==> src/rtl/up_down_wrap_monitor.sv <==
// up_down_wrap_monitor: checks each counter step, pulses on wraps/threshold, saturating wrap count, sticky fault.
// Optional WRAP_MON_DIRCHG_EN adds a saturating direction-change counter dir_chg_cnt.
module up_down_wrap_monitor #(
  parameter int N = 4,
  parameter int WCNT_W = 8,
  parameter logic [N-1:0] THRESH = N'(8)
) (
  input  logic              clk,
  input  logic              reset,
  input  logic              ctrl,
  input  logic [N-1:0]      q,
  input  logic              clr,
  output logic              wrap_up,
  output logic              wrap_dn,
  output logic              thr_hit,
  output logic              step_err,
  output logic              fault,
  output logic [WCNT_W-1:0] wrap_cnt
`ifdef WRAP_MON_DIRCHG_EN
  ,
  output logic [WCNT_W-1:0] dir_chg_cnt
`endif
);
  typedef enum logic [1:0] {S_INIT, S_TRACK, S_FAULT} state_t;
  state_t state;
  logic [N-1:0] q_d, exp_q;
  logic ctrl_d, trk, ok, wu, wd;
  always_comb begin
    exp_q = ctrl_d ? q_d - 1'b1 : q_d + 1'b1;
    trk = state == S_TRACK;
    ok = q == exp_q;
    wu = trk & ok & ~ctrl_d & (&q_d) & ~|q;
    wd = trk & ok & ctrl_d & ~|q_d & (&q);
  end
  assign fault = state == S_FAULT;
  always_ff @(posedge clk) begin
    if (reset || clr) begin
      state <= S_INIT;
      q_d <= '0;
      ctrl_d <= 1'b0;
      wrap_up <= 1'b0;
      wrap_dn <= 1'b0;
      thr_hit <= 1'b0;
      step_err <= 1'b0;
      wrap_cnt <= '0;
`ifdef WRAP_MON_DIRCHG_EN
      dir_chg_cnt <= '0;
`endif
    end else begin
      q_d <= q;
      ctrl_d <= ctrl;
      wrap_up <= wu;
      wrap_dn <= wd;
      thr_hit <= trk & ok & (q == THRESH);
      step_err <= trk & ~ok;
      if ((wu | wd) && !(&wrap_cnt)) wrap_cnt <= wrap_cnt + 1'b1;
`ifdef WRAP_MON_DIRCHG_EN
      if (trk && ctrl != ctrl_d && !(&dir_chg_cnt)) dir_chg_cnt <= dir_chg_cnt + 1'b1;
`endif
      state <= state == S_INIT ? S_TRACK : (trk & ~ok) ? S_FAULT : state;
    end
  end
endmodule
==> config.mk <==
export PLATFORM = ihp-sg13g2
export DESIGN_NAME = up_down_wrap_monitor
export DESIGN_NICKNAME = d
export VERILOG_FILES = /design/src/rtl/up_down_wrap_monitor.sv
export SDC_FILE = /design/constraint.sdc
export NUM_CORES = 1
export LEC_CHECK = 0
export BUFFER_PORTS_ARGS = -buffer_cell sg13g2_buf_2
export CAP_MARGIN = 20
export CORE_AREA = 18 18 81 84
export DETAILED_ROUTE_END_ITERATION = 8
export DIE_AREA = 0 0 99 102
export PLACE_DENSITY = 0.77
export SLEW_MARGIN = 20
export SYNTH_ARGS = -nofsm -noshare
export SYNTH_HDL_FRONTEND = slang
export SYNTH_SLANG_ARGS = --single-unit
==> constraint.sdc <==
create_clock -name clk -period 1.5 [get_ports clk]
set_input_delay 0.3 -clock clk [delete_from_list [all_inputs] [get_ports clk]]
set_output_delay 0.3 -clock clk [all_outputs]
set_load 0.02 [all_outputs]
==> ihp-sg13g2_excerpts/config.mk <==
# Some lines of ihp-sg13g2/config.mk
# The design's config.mk overrides what is set with ?=.
export DONT_USE_CELLS += \
sg13g2_lgcp_1 \
sg13g2_sighold \
sg13g2_slgcp_1 \
sg13g2_dfrbp_2
export IO_PLACER_V ?= Metal2
export IO_PLACER_H ?= Metal3
export CORE_MARGIN ?= 17.5
export PLACE_DENSITY ?= 0.65
export MIN_ROUTING_LAYER    ?= Metal2
export MAX_ROUTING_LAYER    ?= Metal5
==> ihp-sg13g2_excerpts/tech.lef <==
# Some lines of ihp-sg13g2/lef/sg13g2_tech.lef
LAYER Metal1
  TYPE ROUTING ;
  DIRECTION HORIZONTAL ;
  PITCH 0.42 ;
  WIDTH 0.16 ;
END Metal1
LAYER Metal2
  TYPE ROUTING ;
  DIRECTION VERTICAL ;
  PITCH 0.48 ;
  WIDTH 0.20 ;
END Metal2
LAYER Metal3
  TYPE ROUTING ;
  DIRECTION HORIZONTAL ;
  PITCH 0.42 ;
  WIDTH 0.20 ;
END Metal3
LAYER Metal4
  TYPE ROUTING ;
  DIRECTION VERTICAL ;
  PITCH 0.48 ;
  WIDTH 0.20 ;
END Metal4
LAYER Metal5
  TYPE ROUTING ;
  DIRECTION HORIZONTAL ;
  PITCH 0.42 ;
  WIDTH 0.20 ;
END Metal5
# Some lines of ihp-sg13g2/lef/sg13g2_stdcell.lef
SITE CoreSite
  CLASS CORE ;
  SIZE 0.48 BY 3.78 ;
END CoreSite
==> ihp-sg13g2_excerpts/setRC.tcl <==
# Some lines of ihp-sg13g2/setRC.tcl
# kohm/um and pF/um, for estimates until the routed wires are extracted.
set_layer_rc -layer Metal2 -resistance 2.53519E-03 -capacitance 1.69121E-04
set_layer_rc -layer Metal3 -resistance 1.54329E-03 -capacitance 1.82832E-04
set_layer_rc -layer Metal4 -resistance 6.31424E-04 -capacitance 1.66454E-04
set_layer_rc -layer Metal5 -resistance 6.84051E-04 -capacitance 8.57431E-05
set_wire_rc -signal -resistance 2.07259E-03 -capacitance 1.73072E-04
set_wire_rc -clock -resistance 2.48603E-03 -capacitance 1.44812E-04
==> ihp-sg13g2_excerpts/cells.lib <==
/* An excerpt, not the whole library; the values are those that the flow read. It holds, for a
   selection of cell families, the type with the most total area after synthesis (run 1). Some cells
   of the worst setup path after synthesis (run 1) are included. Some of that path's arcs have their
   delay table, with only the index points near the path's slews and loads. Where several tables fit
   an arc's edges, the slowest sets its delay; tables that set no delay on this path are left out.
   The other tables are samples, cut to their first index points. Other cells, attributes and tables
   are omitted. */
/* ihp-sg13g2/lib/sg13g2_stdcell_typ_1p20V_25C.lib */
library (sg13g2_stdcell_typ_1p20V_25C) {
  delay_model : table_lookup;
  capacitive_load_unit (1,pf);
  leakage_power_unit : "1pW";
  time_unit : "1ns";
  voltage_unit : "1V";
  nom_temperature : 25;
  nom_voltage : 1.2;
  operating_conditions (sg13g2_stdcell_typ_1p20V_25C) {
    process : 1;
    temperature : 25;
    voltage : 1.2;
  }
  power_lut_template (POWER_7x7ds1) {
    variable_1 : input_transition_time;
    variable_2 : total_output_net_capacitance;
  }
  lu_table_template (TIMING_DELAY_7x7ds1) {
    variable_1 : input_net_transition;
    variable_2 : total_output_net_capacitance;
  }
  power_lut_template (passive_POWER_7x1ds1) {
    variable_1 : input_transition_time;
  }
  cell (sg13g2_a21oi_1) {
    area : 9.072;
    cell_leakage_power : 114.477;
    pin (Y) {
      direction : "output";
      function : "!((A1*A2)+B1)";
    }
    pin (A1) {
      direction : "input";
      capacitance : 0.00301392;
    }
    pin (A2) {
      direction : "input";
      capacitance : 0.00304949;
    }
    pin (B1) {
      direction : "input";
      capacitance : 0.00287829;
    }
  }
  cell (sg13g2_and2_1) {
    area : 9.072;
    cell_leakage_power : 137.61;
    pin (X) {
      direction : "output";
      function : "(A*B)";
    }
    pin (A) {
      direction : "input";
      capacitance : 0.00254256;
    }
    pin (B) {
      direction : "input";
      capacitance : 0.00253612;
    }
  }
  cell (sg13g2_buf_4) {
    area : 14.5152;
    pin (X) {
      direction : "output";
      function : "A";
      timing () {
        related_pin : "A";
        timing_sense : positive_unate;
        timing_type : combinational;
        cell_fall (TIMING_DELAY_7x7ds1) {
          index_1 ("0.0186, 0.0966, 0.174, 0.3294");
          index_2 ("0.001, 0.0936");
          values ( \
            "0.0624446, 0.126646", \
            "0.0998451, 0.165055", \
            "0.124525, 0.191821", \
            "0.159644, 0.231784" \
          );
        }
      }
    }
    pin (A) {
      direction : "input";
      capacitance : 0.00370215;
    }
  }
  cell (sg13g2_dfrbpq_1) {
    area : 48.9888;
    cell_leakage_power : 510.516;
    pin (Q) {
      direction : "output";
      function : "IQ";
    }
    pin (CLK) {
      direction : "input";
      capacitance : 0.00276968;
      internal_power () {
        rise_power (passive_POWER_7x1ds1) {
          index_1 ("0.0186, 0.0966, 0.174");
          values ( \
            "0.0110468, 0.0106605, 0.0106869" \
          );
        }
      }
    }
    pin (D) {
      direction : "input";
      capacitance : 0.00141962;
    }
    pin (RESET_B) {
      direction : "input";
      capacitance : 0.00508666;
    }
    ff (IQ,IQN) {
      clear : "RESET_B'";
      clocked_on : "CLK";
      next_state : "D";
    }
  }
  cell (sg13g2_mux2_1) {
    area : 18.144;
    pin (X) {
      direction : "output";
      function : "(!S*A0)+(S*A1)";
      timing () {
        related_pin : "S";
        timing_sense : negative_unate;
        timing_type : combinational;
        when : "(A0 * !A1)";
        cell_rise (TIMING_DELAY_7x7ds1) {
          index_1 ("0.0186, 0.0966, 0.174");
          index_2 ("0.001, 0.0234, 0.039");
          values ( \
            "0.115562, 0.184804, 0.228487", \
            "0.148863, 0.218209, 0.261906", \
            "0.169573, 0.238893, 0.282511" \
          );
        }
      }
    }
    pin (A0) {
      direction : "input";
      capacitance : 0.00278055;
    }
    pin (A1) {
      direction : "input";
      capacitance : 0.00288461;
    }
    pin (S) {
      direction : "input";
      capacitance : 0.00505031;
    }
  }
  cell (sg13g2_o21ai_1) {
    area : 9.072;
    cell_leakage_power : 126.64;
    pin (Y) {
      direction : "output";
      function : "!((A1+A2)*B1)";
      internal_power () {
        related_pin : "B1";
        rise_power (POWER_7x7ds1) {
          index_1 ("0.0186, 0.0966, 0.174");
          index_2 ("0.001, 0.0234");
          values ( \
            "0.00172614, 0.00224959", \
            "0.00156982, 0.00200902", \
            "0.00172095, 0.00186158" \
          );
        }
      }
    }
    pin (A1) {
      direction : "input";
      capacitance : 0.00337155;
    }
    pin (A2) {
      direction : "input";
      capacitance : 0.0033406;
    }
    pin (B1) {
      direction : "input";
      capacitance : 0.00320963;
    }
  }
  cell (sg13g2_or3_1) {
    area : 12.7008;
    pin (X) {
      direction : "output";
      function : "(A+B+C)";
      timing () {
        related_pin : "C";
        timing_sense : positive_unate;
        timing_type : combinational;
        cell_fall (TIMING_DELAY_7x7ds1) {
          index_1 ("0.0186, 0.0966, 0.174");
          index_2 ("0.001, 0.0234");
          values ( \
            "0.11264, 0.18736", \
            "0.141305, 0.216676", \
            "0.164365, 0.241043" \
          );
        }
      }
    }
    pin (A) {
      direction : "input";
      capacitance : 0.00259423;
    }
    pin (B) {
      direction : "input";
      capacitance : 0.00252763;
    }
    pin (C) {
      direction : "input";
      capacitance : 0.00240308;
    }
  }
  cell (sg13g2_xnor2_1) {
    area : 14.5152;
    cell_leakage_power : 194.767;
    pin (Y) {
      direction : "output";
      function : "!(A^B)";
      timing () {
        related_pin : "B";
        timing_sense : positive_unate;
        timing_type : combinational;
        when : "A";
        cell_fall (TIMING_DELAY_7x7ds1) {
          index_1 ("0.0186, 0.0966");
          index_2 ("0.001, 0.0234");
          values ( \
            "0.0719399, 0.16319", \
            "0.103958, 0.197621" \
          );
        }
      }
    }
    pin (A) {
      direction : "input";
      capacitance : 0.00562179;
    }
    pin (B) {
      direction : "input";
      capacitance : 0.00508831;
    }
  }
}
# ---- The excerpt's cells in the synthesized netlist (run 1)
# cell_type n area_um2
set synth_cells_by_type {}
lappend synth_cells_by_type {dfrbpq_1 19 930.8}
lappend synth_cells_by_type {o21ai_1 8 72.6}
lappend synth_cells_by_type {xnor2_1 5 72.6}
lappend synth_cells_by_type {a21oi_1 7 63.5}
lappend synth_cells_by_type {and2_1 7 63.5}
lappend synth_cells_by_type {or3_1 4 50.8}
lappend synth_cells_by_type {mux2_1 1 18.1}
lappend synth_cells_by_type {buf_4 1 14.5}
lappend synth_cells_by_type {{types not in the excerpt (20)} 49 477.1}
lappend synth_cells_by_type {{all cells} 101 1763.5}

# ---- Slew, load and delay along the worst setup path after synthesis (run 1)
# No wires, ideal clock.
dict set report synth_launch {
  kind {in2reg}
  input_arrival_ns 0.3000
}
# cell_type arc edge_in_out input_transition_ns fanout load_pF arc_delay_ns t_out_ns
set synth_path_arcs {}
lappend synth_path_arcs {xor2_1 B->X fall->fall 0.0000 1 0.0051 0.0845 0.3845}
lappend synth_path_arcs {xnor2_1 B->Y fall->fall 0.0548 1 0.0050 0.1033 0.4878}
lappend synth_path_arcs {mux2_1 S->X fall->rise 0.0542 2 0.0062 0.1470 0.6348}
lappend synth_path_arcs {nand4_1 C->Y rise->fall 0.0448 2 0.0058 0.1266 0.7614}
lappend synth_path_arcs {buf_4 A->X fall->fall 0.1096 10 0.0301 0.1246 0.8860}
lappend synth_path_arcs {or3_1 C->X fall->fall 0.0402 1 0.0030 0.1273 1.0133}
lappend synth_path_arcs {a21oi_1 A2->Y fall->rise 0.0351 1 0.0014 0.0633 1.0766}
dict set report synth_capture {
  arrival_time_ns 1.0766
  t_required_ns 1.3767
  slack_ns 0.3001
}

==> run metrics, run 1 <==
H-tree levels=2; Synthesis Warnings=1; CTS buffer count=5; worst-margin pin slew=about 230 ps; max_cap viols=0; DRC=0; post-synthesis sequential area ratio=0.5278; Post-Synthesis Cells=roughly 100; Crit Path Class=flop to flop; Setup TNS=0 ps; post-route ant nets=0; CP Data Required Time=between 1500 and 2000 ps; Syn-to-layout area delta=20.58%; Tap Count=0; Post-Synthesis Cell Area=about 0.0018 sq mm; area leader, netlist=dfrbpq_1; Via density=approximately 5.3; Root Driver=buf_2; largest net degree at the start of global routing=8; max-fanout violation count=0; Setup violations, final=0; initial antenna violation count=0; DP HPWL=about 2200 um; core footprint=roughly 0.004 sq mm; Worst EP arrival=1410 ps; final core occ=0.5303; # diodes=0; global route overflow=0; status=finished clean; routed len/inst=18.77 um; Cell variety after synth=28; FF+latch count, synth=19; Clock Sinks=19; overall die width=99 um; Hold WS=257.2 ps; full die area=0.01010 sq mm; vias in the first global route=around 780; DR pass1 iterations=4; Synth Area per Inst=17.46 sq um; most frequent cell after synthesis=dfrbpq_1; Fmax=740.9 MHz; initial core utilization=0.4398; Hold Path Class=input pin to flop; CTS Buffer Depth=2; GRT Total Usage=0.04224; Worst setup SP type=flop; global-route wire length before repair=4485 um; area share of the largest cell type after synthesis=0.5278; share of layout cells above drive strength 1=0.2260; most frequent cells after synthesis=19 x dfrbpq_1, 8 x o21ai_1, 7 x a21oi_1, 7 x and2_1; Final Hold Viols=0; Rel. slew slack=0.9096; placed cells=140; Post-Route WL=approximately 2700 um; Buffers on Ports=20; fin crit share=0.8998; worst vdd ir=4083 uV; Clk pin slew, worst setup/hold paths=around 50 ps; Clock Latency Late Sink=190 ps; pwr dens=433.3 mW/mm^2; CP Capture Type=flop; Worst Skew=approximately 3.2 ps; GP Congestion=~0.46; CTS tree=done; routed vias=770; Primary FF master, synth=dfrbpq_1; Top Ports=21; Die Span Y=102 um; synth top area cells=dfrbpq_1 53%, o21ai_1 4.1%, xnor2_1 4.1%, a21oi_1 3.6%, and2_1 3.6%; initial drt markers=76; fin cells=146; Final Max Slew Viols=0; # nets final=between 150 and 200; Final min period=1350 ps; number of core rows=17; CP Max Fanout=7; Leak=120.4 nW
## state kept, by name, summed over array words and instances, names as in the netlist
name and cells:
wrap_dn 1, ctrl_d 1, step_err 1, q_d 4
state 2, wrap_up 1, thr_hit 1, wrap_cnt 8
## metal layers
metal	wire length, um	track usage	vias up
Metal2	1718	0.1157	316
Metal1	-	-	438
Metal4	41	0	0
Metal3	980	0.05909	16
Metal5	0	0	-
## cells by family after synthesis
family          count (synthesis)  share of synthesized area
compound gates                 17                    0.08947
xor+xnor                        7                    0.05762
buf+inv                         8                    0.03292
flops                          19                     0.5278
mux                             2                    0.02161
other cells                     1                   0.004115
simple gates                   47                     0.2665
## stage by stage
step                      power [mW]  worst slack, ps  instance area (sq um)
final                         0.9213            150.4                   2126
after detailed placement      0.7594            56.73                   2074
after global routing          0.9564           -1.653                   2126
after floorplan               0.7440            300.1                   1894
after CTS                     0.9278            98.26                   2125
after global placement        0.7580            88.89                   2074
## cells in the final DEF (no fill, tap or decap), types with 6 or more instances in the layout
cell      Yosys  routed
a21oi_1       7       7
inv_1         5       6
and2_1        7       7
tiehi         1      19
o21ai_1       8       8
buf_2         1      26
dfrbpq_1     19      19
## power breakdown
part,switching [mW],internal (mW)
clock,0.104,0.0682
sequential,0.00462,0.691
combinational,0.0286,0.0249
## path summary, 6_finish.rpt
check	from	end	slack [ps]	depth (start not counted)
min reg2reg	state[1]	state[1]	330	2
max reg2reg	ctrl_d	wrap_cnt[1]	150	7
min	ctrl	ctrl_d	260	2
max	ctrl_d	wrap_cnt[1]	150	7
## final cells by class
class                   instances  area [sq um]
clock buffers                   5         45.36
clock inverters                 1         5.443
fillers                       254          1883
inverters                       5         27.22
multi-input cells              73         767.5
flip-flops and latches         19         930.8
tie cells                      19         137.9
repair buffers                 24         212.3
## what timing repair did
action / in CTS / in global routing
endpoints found under the setup margin: 0 / 2
hold buffers: 0 / 0
resized for setup: 0 / 1
setup buffers: 0 / 0
## worst max-delay path: stages, from the launching register on
cell	delay (ps)
dfrbpq_1	230
nor2b_2	170
nand4_1	150
a22oi_1	120
nand4_1	180
buf_2	160
or3_1	150
a21oi_1	70
No activity file was read; power rests on OpenSTA's default activity.
==> run 2, diff against run 1 <==
--- a/config.mk
+++ b/config.mk
@@ -7,10 +7,10 @@
 export LEC_CHECK = 0
 export BUFFER_PORTS_ARGS = -buffer_cell sg13g2_buf_2
 export CAP_MARGIN = 20
-export CORE_AREA = 18 18 81 84
+export CORE_UTILIZATION = 28
 export DETAILED_ROUTE_END_ITERATION = 8
-export DIE_AREA = 0 0 99 102
-export PLACE_DENSITY = 0.77
+export PLACE_DENSITY = 0.55
+export SETUP_SLACK_MARGIN = 0.4
 export SLEW_MARGIN = 20
 export SYNTH_ARGS = -nofsm -noshare
 export SYNTH_HDL_FRONTEND = slang
==> run 2 against run 1 <==
  * Count of clock-buffer cells in the layout is 2 higher
  * Clock power is 52% higher
  * Global-route usage is 0.57 points lower
  * Sequential power is 0.9% higher
  * Clock skew is 4.3 ps higher
  * Non-clock buffer count is 11 higher
  * Cell count is 8.9% higher
  * Register-to-register slack better by 90 ps
  * Cell area is 8.2% higher
  * Flip-flop and latch count stayed put
  * Critical path type unchanged
==> run metrics, run 2 (same netlist as run 1, synthesis figures left out) <==
status=finished clean; most flop-heavy register=wrap_cnt; most common cell after layout, fill and taps aside=buf_2; most used routing layer=Metal2; post-route ant nets=0 (unchanged); CTS tree=done; initial drt markers=39 (-49%); routed vias=805 (+4.5%); GRT Total Usage=0.03657 (-0.005673); Via density=5.063 (-4.0%); number of core rows=20 (+3); Final Cell Area=0.002301 sq mm (+8.2%); initial core utilization=0.2963 (-0.1435); Final Hold Viols=0 (unchanged); # diodes=0 (unchanged); CTS buffer count=5 (unchanged); Tap Count=0 (unchanged); cts-stage hold buffer count=0 (unchanged); grt Metal4 use=0 (unchanged); vias in the first global route=823 (+5.6%); DR pass1 iterations=4 (unchanged); Post-Route WL=3120 um (+14%); Fmax=791.1 MHz (+6.8%); Setup TNS=0 ps (unchanged); Hold Path Class=input pin to flop; most frequent cells in the layout=25 x buf_2, 19 x tiehi, 11 x buf_1; Clock Latency Late Sink=190 ps (about the same); max-fanout violation count=0 (unchanged); RSZ-0062 raised after global routing=true; GRT Metal3 Usage=0.04630 (-0.01278); DP HPWL=2322 um (+5.3%); H-tree levels=2 (unchanged); CP max-delay cell=dfrbpq_2; crit-path cells=nor2b_2 > buf_2 > a22oi_1 > xnor2_1 > nand4_1 > buf_2 > or3_2 > a21oi_2; largest net degree at the start of global routing=8 (unchanged); final core occ=0.3866 (-0.1437); share of layout cells above drive strength 1=0.3208 (+0.09473); CP max stage delay=210 ps (-20 ps); full die area=0.01308 sq mm (+30%); core footprint=0.005951 sq mm (+48%); Setup violations, final=0 (unchanged); placed cells=140 (unchanged); top flop regs=wrap_cnt (8), q_d (4), state (2); setup ws final=236.0 ps (+85.62 ps); Final Max Slew Viols=0 (unchanged); FILL cells=392 (+54%); pwr dens=445.7 mW/mm^2 (+2.9%); Area after DPL=0.002081 sq mm (+0.35%); Crit Path Class=flop to flop; worst-margin pin slew=145.7 ps (-81.06 ps); GP Congestion=0.4630 (+1.1%); Clk pin slew, worst setup/hold paths=40 ps (about the same); Clock Sinks=19 (unchanged); Worst setup SP type=flop; Metal2 usage=0.1076 (-0.008105); # nets final=166 (+7.1%); fin crit share=0.8427 (-0.05708); CP Data Required Time=1570 ps (about the same); initial antenna violation count=0 (unchanged); pre-CTS setup slack=125.5 ps (+68.82 ps); worst vdd ir=4147 uV (+1.5%); Top Ports=21 (unchanged); Die Span Y=114.4 um (+12%); routed len/inst=19.62 um (+4.6%); DRC=0 (unchanged); Worst Path Buf+Inv=2 (+1); global route overflow=0 (unchanged); overall die width=114.4 um (+16%); Critical Path Most Common Cell=buf_2; CP Capture Type=flop; fin cells=159 (+8.9%); Largest register FFs=8 (unchanged); Syn-to-layout area delta=30.45%; Rel. slew slack=0.9419 (+0.03233); global-route wire length before repair=5068 um (+13%); CP Max Fanout=4 (-3); Buffers on Ports=20 (unchanged); Worst EP arrival=1330 ps (-80 ps); Final min period=1264 ps (-85.62 ps); Root Driver=buf_4; CTS Buffer Depth=2 (unchanged); Worst Skew=7.453 ps (+4.272 ps); max_cap viols=0 (unchanged); Leak=234.6 nW (+95%); Worst path top cell family by delay=simple AND/OR/NAND/NOR gates
## run 2: path summary, 6_finish.rpt
| kind | start | endpoint | slack, ps | cells past startpoint |
|---|---|---|---|---|
| worst max-delay path | ctrl_d | wrap_cnt[4] | 240 | 8 |
| worst min-delay path | ctrl | ctrl_d | 260 | 2 |
| worst max register to register | ctrl_d | wrap_cnt[4] | 240 | 8 |
| worst min register to register | state[1] | state[1] | 310 | 2 |
## run 2: routing by layer
metal | vias to the layer above | routed length, um
Metal3 | 11 | 1145
Metal2 | 336 | 1924
Metal4 | 0 | 50
Metal5 | - | 0
Metal1 | 458 | -
## run 2: layout make-up
cell class / instances / area, sq um / share of cell area
Clock buffer: 7 / 87.09 / 0.03785
Inverter: 5 / 27.22 / 0.01183
Multi-Input combinational cell: 73 / 789.3 / 0.3431
Timing Repair Buffer: 35 / 306.6 / 0.1333
Sequential cell: 19 / 947.1 / 0.4117
Clock inverter: 1 / 5.443 / 0.002366
Tie cell: 19 / 137.9 / 0.05994
## run 2: repair_timing
action | in CTS | in global routing
endpoints found under the hold margin | 0 | 0
pin swaps | 8 | 4
setup buffers | 8 | 3
resized for setup | 9 | 4
setup endpoints to repair | 14 | 14
## run 2: power breakdown
part / switching (mW) / internal, mW
combinational: 0.0326 / 0.0305
clock: 0.122 / 0.139
sequential: 0.00444 / 0.696
total: 0.159 / 0.866
## run 2: through the flow
stage / power, mW / hold WS [ps]
3_5_place_dp: 0.7606 / 301.0
2_1_floorplan: 0.7449 / 279.0
3_3_place_gp: 0.7597 / 296.3
5_1_grt: 1.066 / 241.9
6_report: 1.025 / 256.1
4_1_cts: 1.031 / 248.7
==> run 3, diff against run 2 <==
--- a/config.mk
+++ b/config.mk
@@ -5,11 +5,12 @@
 export SDC_FILE = /design/constraint.sdc
 export NUM_CORES = 1
 export LEC_CHECK = 0
+export ABC_AREA = 1
 export BUFFER_PORTS_ARGS = -buffer_cell sg13g2_buf_2
 export CAP_MARGIN = 20
 export CORE_UTILIZATION = 28
 export DETAILED_ROUTE_END_ITERATION = 8
-export PLACE_DENSITY = 0.55
+export PLACE_DENSITY = 0.57
 export SETUP_SLACK_MARGIN = 0.4
 export SLEW_MARGIN = 20
 export SYNTH_ARGS = -nofsm -noshare
==> constraint.sdc (replaced) <==
create_clock -name clk -period 1.1 [get_ports clk]
set_input_delay 0.22 -clock clk [delete_from_list [all_inputs] [get_ports clk]]
set_output_delay 0.22 -clock clk [all_outputs]
set_load 0.02 [all_outputs]
==> run 3 against run 2 <==
  * The run now ends with setup timing unresolved
  * Clock power rose by 31%
  * Power rose by 36%
  * Core utilization rose by 6.0 points
  * Count of clock-buffer cells in the layout fell by 1
  * Register-to-register slack got worse by 400 ps
  * Global-route usage rose by 0.55 points
  * Fmax barely moved
  * Worst hold slack got worse by 75 ps
  * Sequential power rose by 36%
  * Combinational power rose by 55%
  * Largest power group unchanged
  * Clock skew fell by 0.58 ps
  * First-iteration DRC count rose by 49%
==> run metrics, run 3 <==
Hold Path End=ctrl_d; overall die width=116.5 um (+1.8%); RSZ-0062 raised after global routing=true; simple-gate area share of the yosys netlist=0.3359 (+0.06947); CTS Buffer Depth=2 (unchanged); CP Data Required Time=1170 ps (-400 ps); Critical Path Most Common Cell=nand2_2; fin crit share=1.149 (+0.3064); worst hold start=ctrl; Rel. slew slack=0.9354 (-0.006555); Primary FF master, synth=dfrbpq_1; Syn-to-layout area delta=54.78%; Via density=4.548 (-10%); DR pass1 iterations=4 (unchanged); Worst EP arrival=1340 ps (about the same); Synth Area per Inst=14.75 sq um (-16%); Die Span Y=116.5 um (+1.8%); Area after DPL=0.002399 sq mm (+15%); most flop-heavy register=wrap_cnt; Tap Count=0 (unchanged); area of the multi-input gates=863.7 sq um (+9.4%); Hold Path Class=input pin to flop; initial core utilization=0.2885 (-0.007809); Leak=238.1 nW (+1.5%); Critical R2R Capture=wrap_cnt[3]; Clock Sinks=19 (unchanged); most frequent cell after synthesis=nor2_1; clock share of power=0.246 (-0.009); worst-margin pin slew=162.1 ps (+16.43 ps); global-route wire length before repair=6400 um (+26%); Hold WS=181.3 ps (-74.77 ps); area share of the largest cell type after synthesis=0.5010 (-0.02681); Worst setup SP type=flop; Root Driver=buf_4; hold depth=2 (unchanged); Net Switching=0.2243 mW (+41%); Metal3 wire len=1399 um (+22%); final core occ=0.4466 (+0.06002); largest net degree at the start of global routing=9 (+1); Logic pwr share=0.070 (+0.008); setup ws final=-164.0 ps (-400.0 ps); Cell variety after synth=23 (-18%); most frequent cells in the layout=30 x buf_1, 19 x tiehi, 17 x nor2_1; routed vias=946 (+18%); mux contribution to synthesized area=0 (-0.02161); routed len/inst=18.40 um (-6.2%); DP HPWL=2979 um (+28%); DRC=0 (unchanged); CP Capture Type=flop; Final Max Slew Viols=0 (unchanged); Seq pwr share=0.684 (about the same); Post-Synthesis Cells=126 (+25%); Clock Latency Late Sink=190 ps (about the same); complex-gate fraction of the synthesized area=0.04783 (-0.04163); cell-internal power=1.173 mW (+35%); number of core rows=21 (+5.0%); # nets final=216 (+30%); flop2flop setup slack=-160 ps (-400 ps); pwr dens=486.0 mW/mm^2 (+9.0%); most frequent cells after synthesis=21 x nor2_1, 19 x dfrbpq_1, 19 x nand2_1; Fmax=791.1 MHz (about the same); Sw Share=0.1605 (+0.005383); global route overflow=0 (unchanged); FILL cells=419 (+6.9%); total power=1.398 mW (+36%); CP max stage delay=230 ps (+20 ps); Synthesis Warnings=1 (unchanged); Clk pin slew, worst setup/hold paths=40 ps (about the same); full die area=0.01356 sq mm (+3.7%); Final Cell Area=0.002876 sq mm (+25%); R2R depth=10 (+2); CTS tree=done; H-tree levels=2 (unchanged); DR WL Metal4=42 um (-16%); synth top area cells=dfrbpq_1 50%, nor2_1 8.2%, nand2_1 7.4%, xnor2_1 4.7%, nand3_1 4.4%; Crit Path Class=flop to flop; Buffers on Ports=20 (unchanged); worst vdd ir=9721 uV (+130%); CP Max Fanout=7 (+3); Top Ports=21 (unchanged); CP max-delay cell=dfrbpq_2; post-synthesis sequential area ratio=0.5010 (-0.02681); Worst Skew=6.869 ps (-0.5844 ps); Post-Route WL=3828 um (+23%); cts-stage hold buffer count=0 (unchanged); max_cap viols=0 (unchanged); largest family of logic cells by synthesized area=simple AND/OR/NAND/NOR gates; CTS buffer count=5 (unchanged); register area=952.6 sq um (+0.57%); share of layout cells above drive strength 1=0.3654 (+0.04463); Final Hold Viols=0 (unchanged); failing checks=setup timing; GP Congestion=0.4876 (+5.3%); XOR/XNOR share of the synthesized area=0.04688 (-0.01074); worst r2r src=ctrl_d; # diodes=0 (unchanged); initial antenna violation count=0 (unchanged); most common cell after layout, fill and taps aside=buf_1; Final min period=1264 ps (+0.01300 ps); status=complete, but fails checks; post-route ant nets=0 (unchanged); top flop regs=wrap_cnt (8), q_d (4), state (2); Setup TNS=-1123 ps (-1123 ps); Largest register FFs=8 (unchanged); area leader, netlist=dfrbpq_1; vias in the first global route=1,018 (+24%); Metal2 WL=2387 um (+24%); Setup violations, final=10 (+10); FF+latch count, synth=19 (unchanged); max-fanout violation count=0 (unchanged); GRT Total Usage=0.04205 (+0.005486); crit-path cells=inv_4 > buf_2 > a22oi_1 > xnor2_1 > nand3_1 > a21oi_2 > buf_8 > nand2_2 > nand2_2 > nor2b_2; initial drt markers=58 (+49%); core footprint=0.006439 sq mm (+8.2%); Post-Synthesis Cell Area=0.001858 sq mm (+5.3%)
## run 3: metrics by stage
step           std cells  worst slack [ps]
4_1_cts              205            -172.7
3_5_place_dp         192            -210.4
3_3_place_gp         192            -136.6
6_report             208            -164.0
5_1_grt              208            -265.6
2_1_floorplan        144            -69.64
## run 3: worst max path at each step
stage,start,to,depth (start not counted)
2_1_floorplan,ctrl_d,wrap_cnt[3],12
3_3_place_gp,q[2],wrap_cnt[3],11
3_5_place_dp,ctrl_d,wrap_cnt[1],11
4_1_cts,ctrl_d,wrap_cnt[3],10
5_1_grt,ctrl_d,wrap_cnt[5],12
6_report,ctrl_d,wrap_cnt[3],10
## run 3: cells by family after synthesis
family / count (synthesis)
AOI/OAI and AO/OA: 9
and+or+nand+nor: 74
other: 1
buffers and inverters: 17
xor gates and xnor gates: 6
DFF: 19
## run 3: routing by layer
metal | GRT usage | share of wire
Metal4 | 0 | 0.011
Metal5 | 0 | 0
Metal3 | 0.05466 | 0.37
Metal2 | 0.1231 | 0.62
## run 3: area by class of cell
type	instances	share of cell area
Inverter	15	0.03218
Clock buffer	6	0.02776
Clock inverter	1	0.001893
Sequential cell	19	0.3312
Timing Repair Buffer	59	0.2587
Multi-Input combinational cell	89	0.3003
Tie cell	19	0.04795
## run 3: repair_timing
item | in CTS | in global routing
pin swaps | 6 | 2
endpoints found under the setup margin | 23 | 28
resized for setup | 30 | 15
setup buffers | 6 | 3
## run 3: power by group through the flow
stage	clock network (mW)	registers, mW	logic (mW)
2_1_floorplan	0	0.964	0.0516
3_3_place_gp	0	0.964	0.0833
3_5_place_dp	0	0.965	0.0862
4_1_cts	0.359	0.955	0.0927
5_1_grt	0.385	0.955	0.111
6_report	0.344	0.956	0.0980
## run 3: worst max-delay path, delay by kind of cell (launching register included)
kind	cells	cell delay, ps
AOI/OAI and AO/OA	2	240
xor gates and xnor gates	1	130
buffers and inverters	3	240
DFF	1	230
and+or+nand+nor	4	310
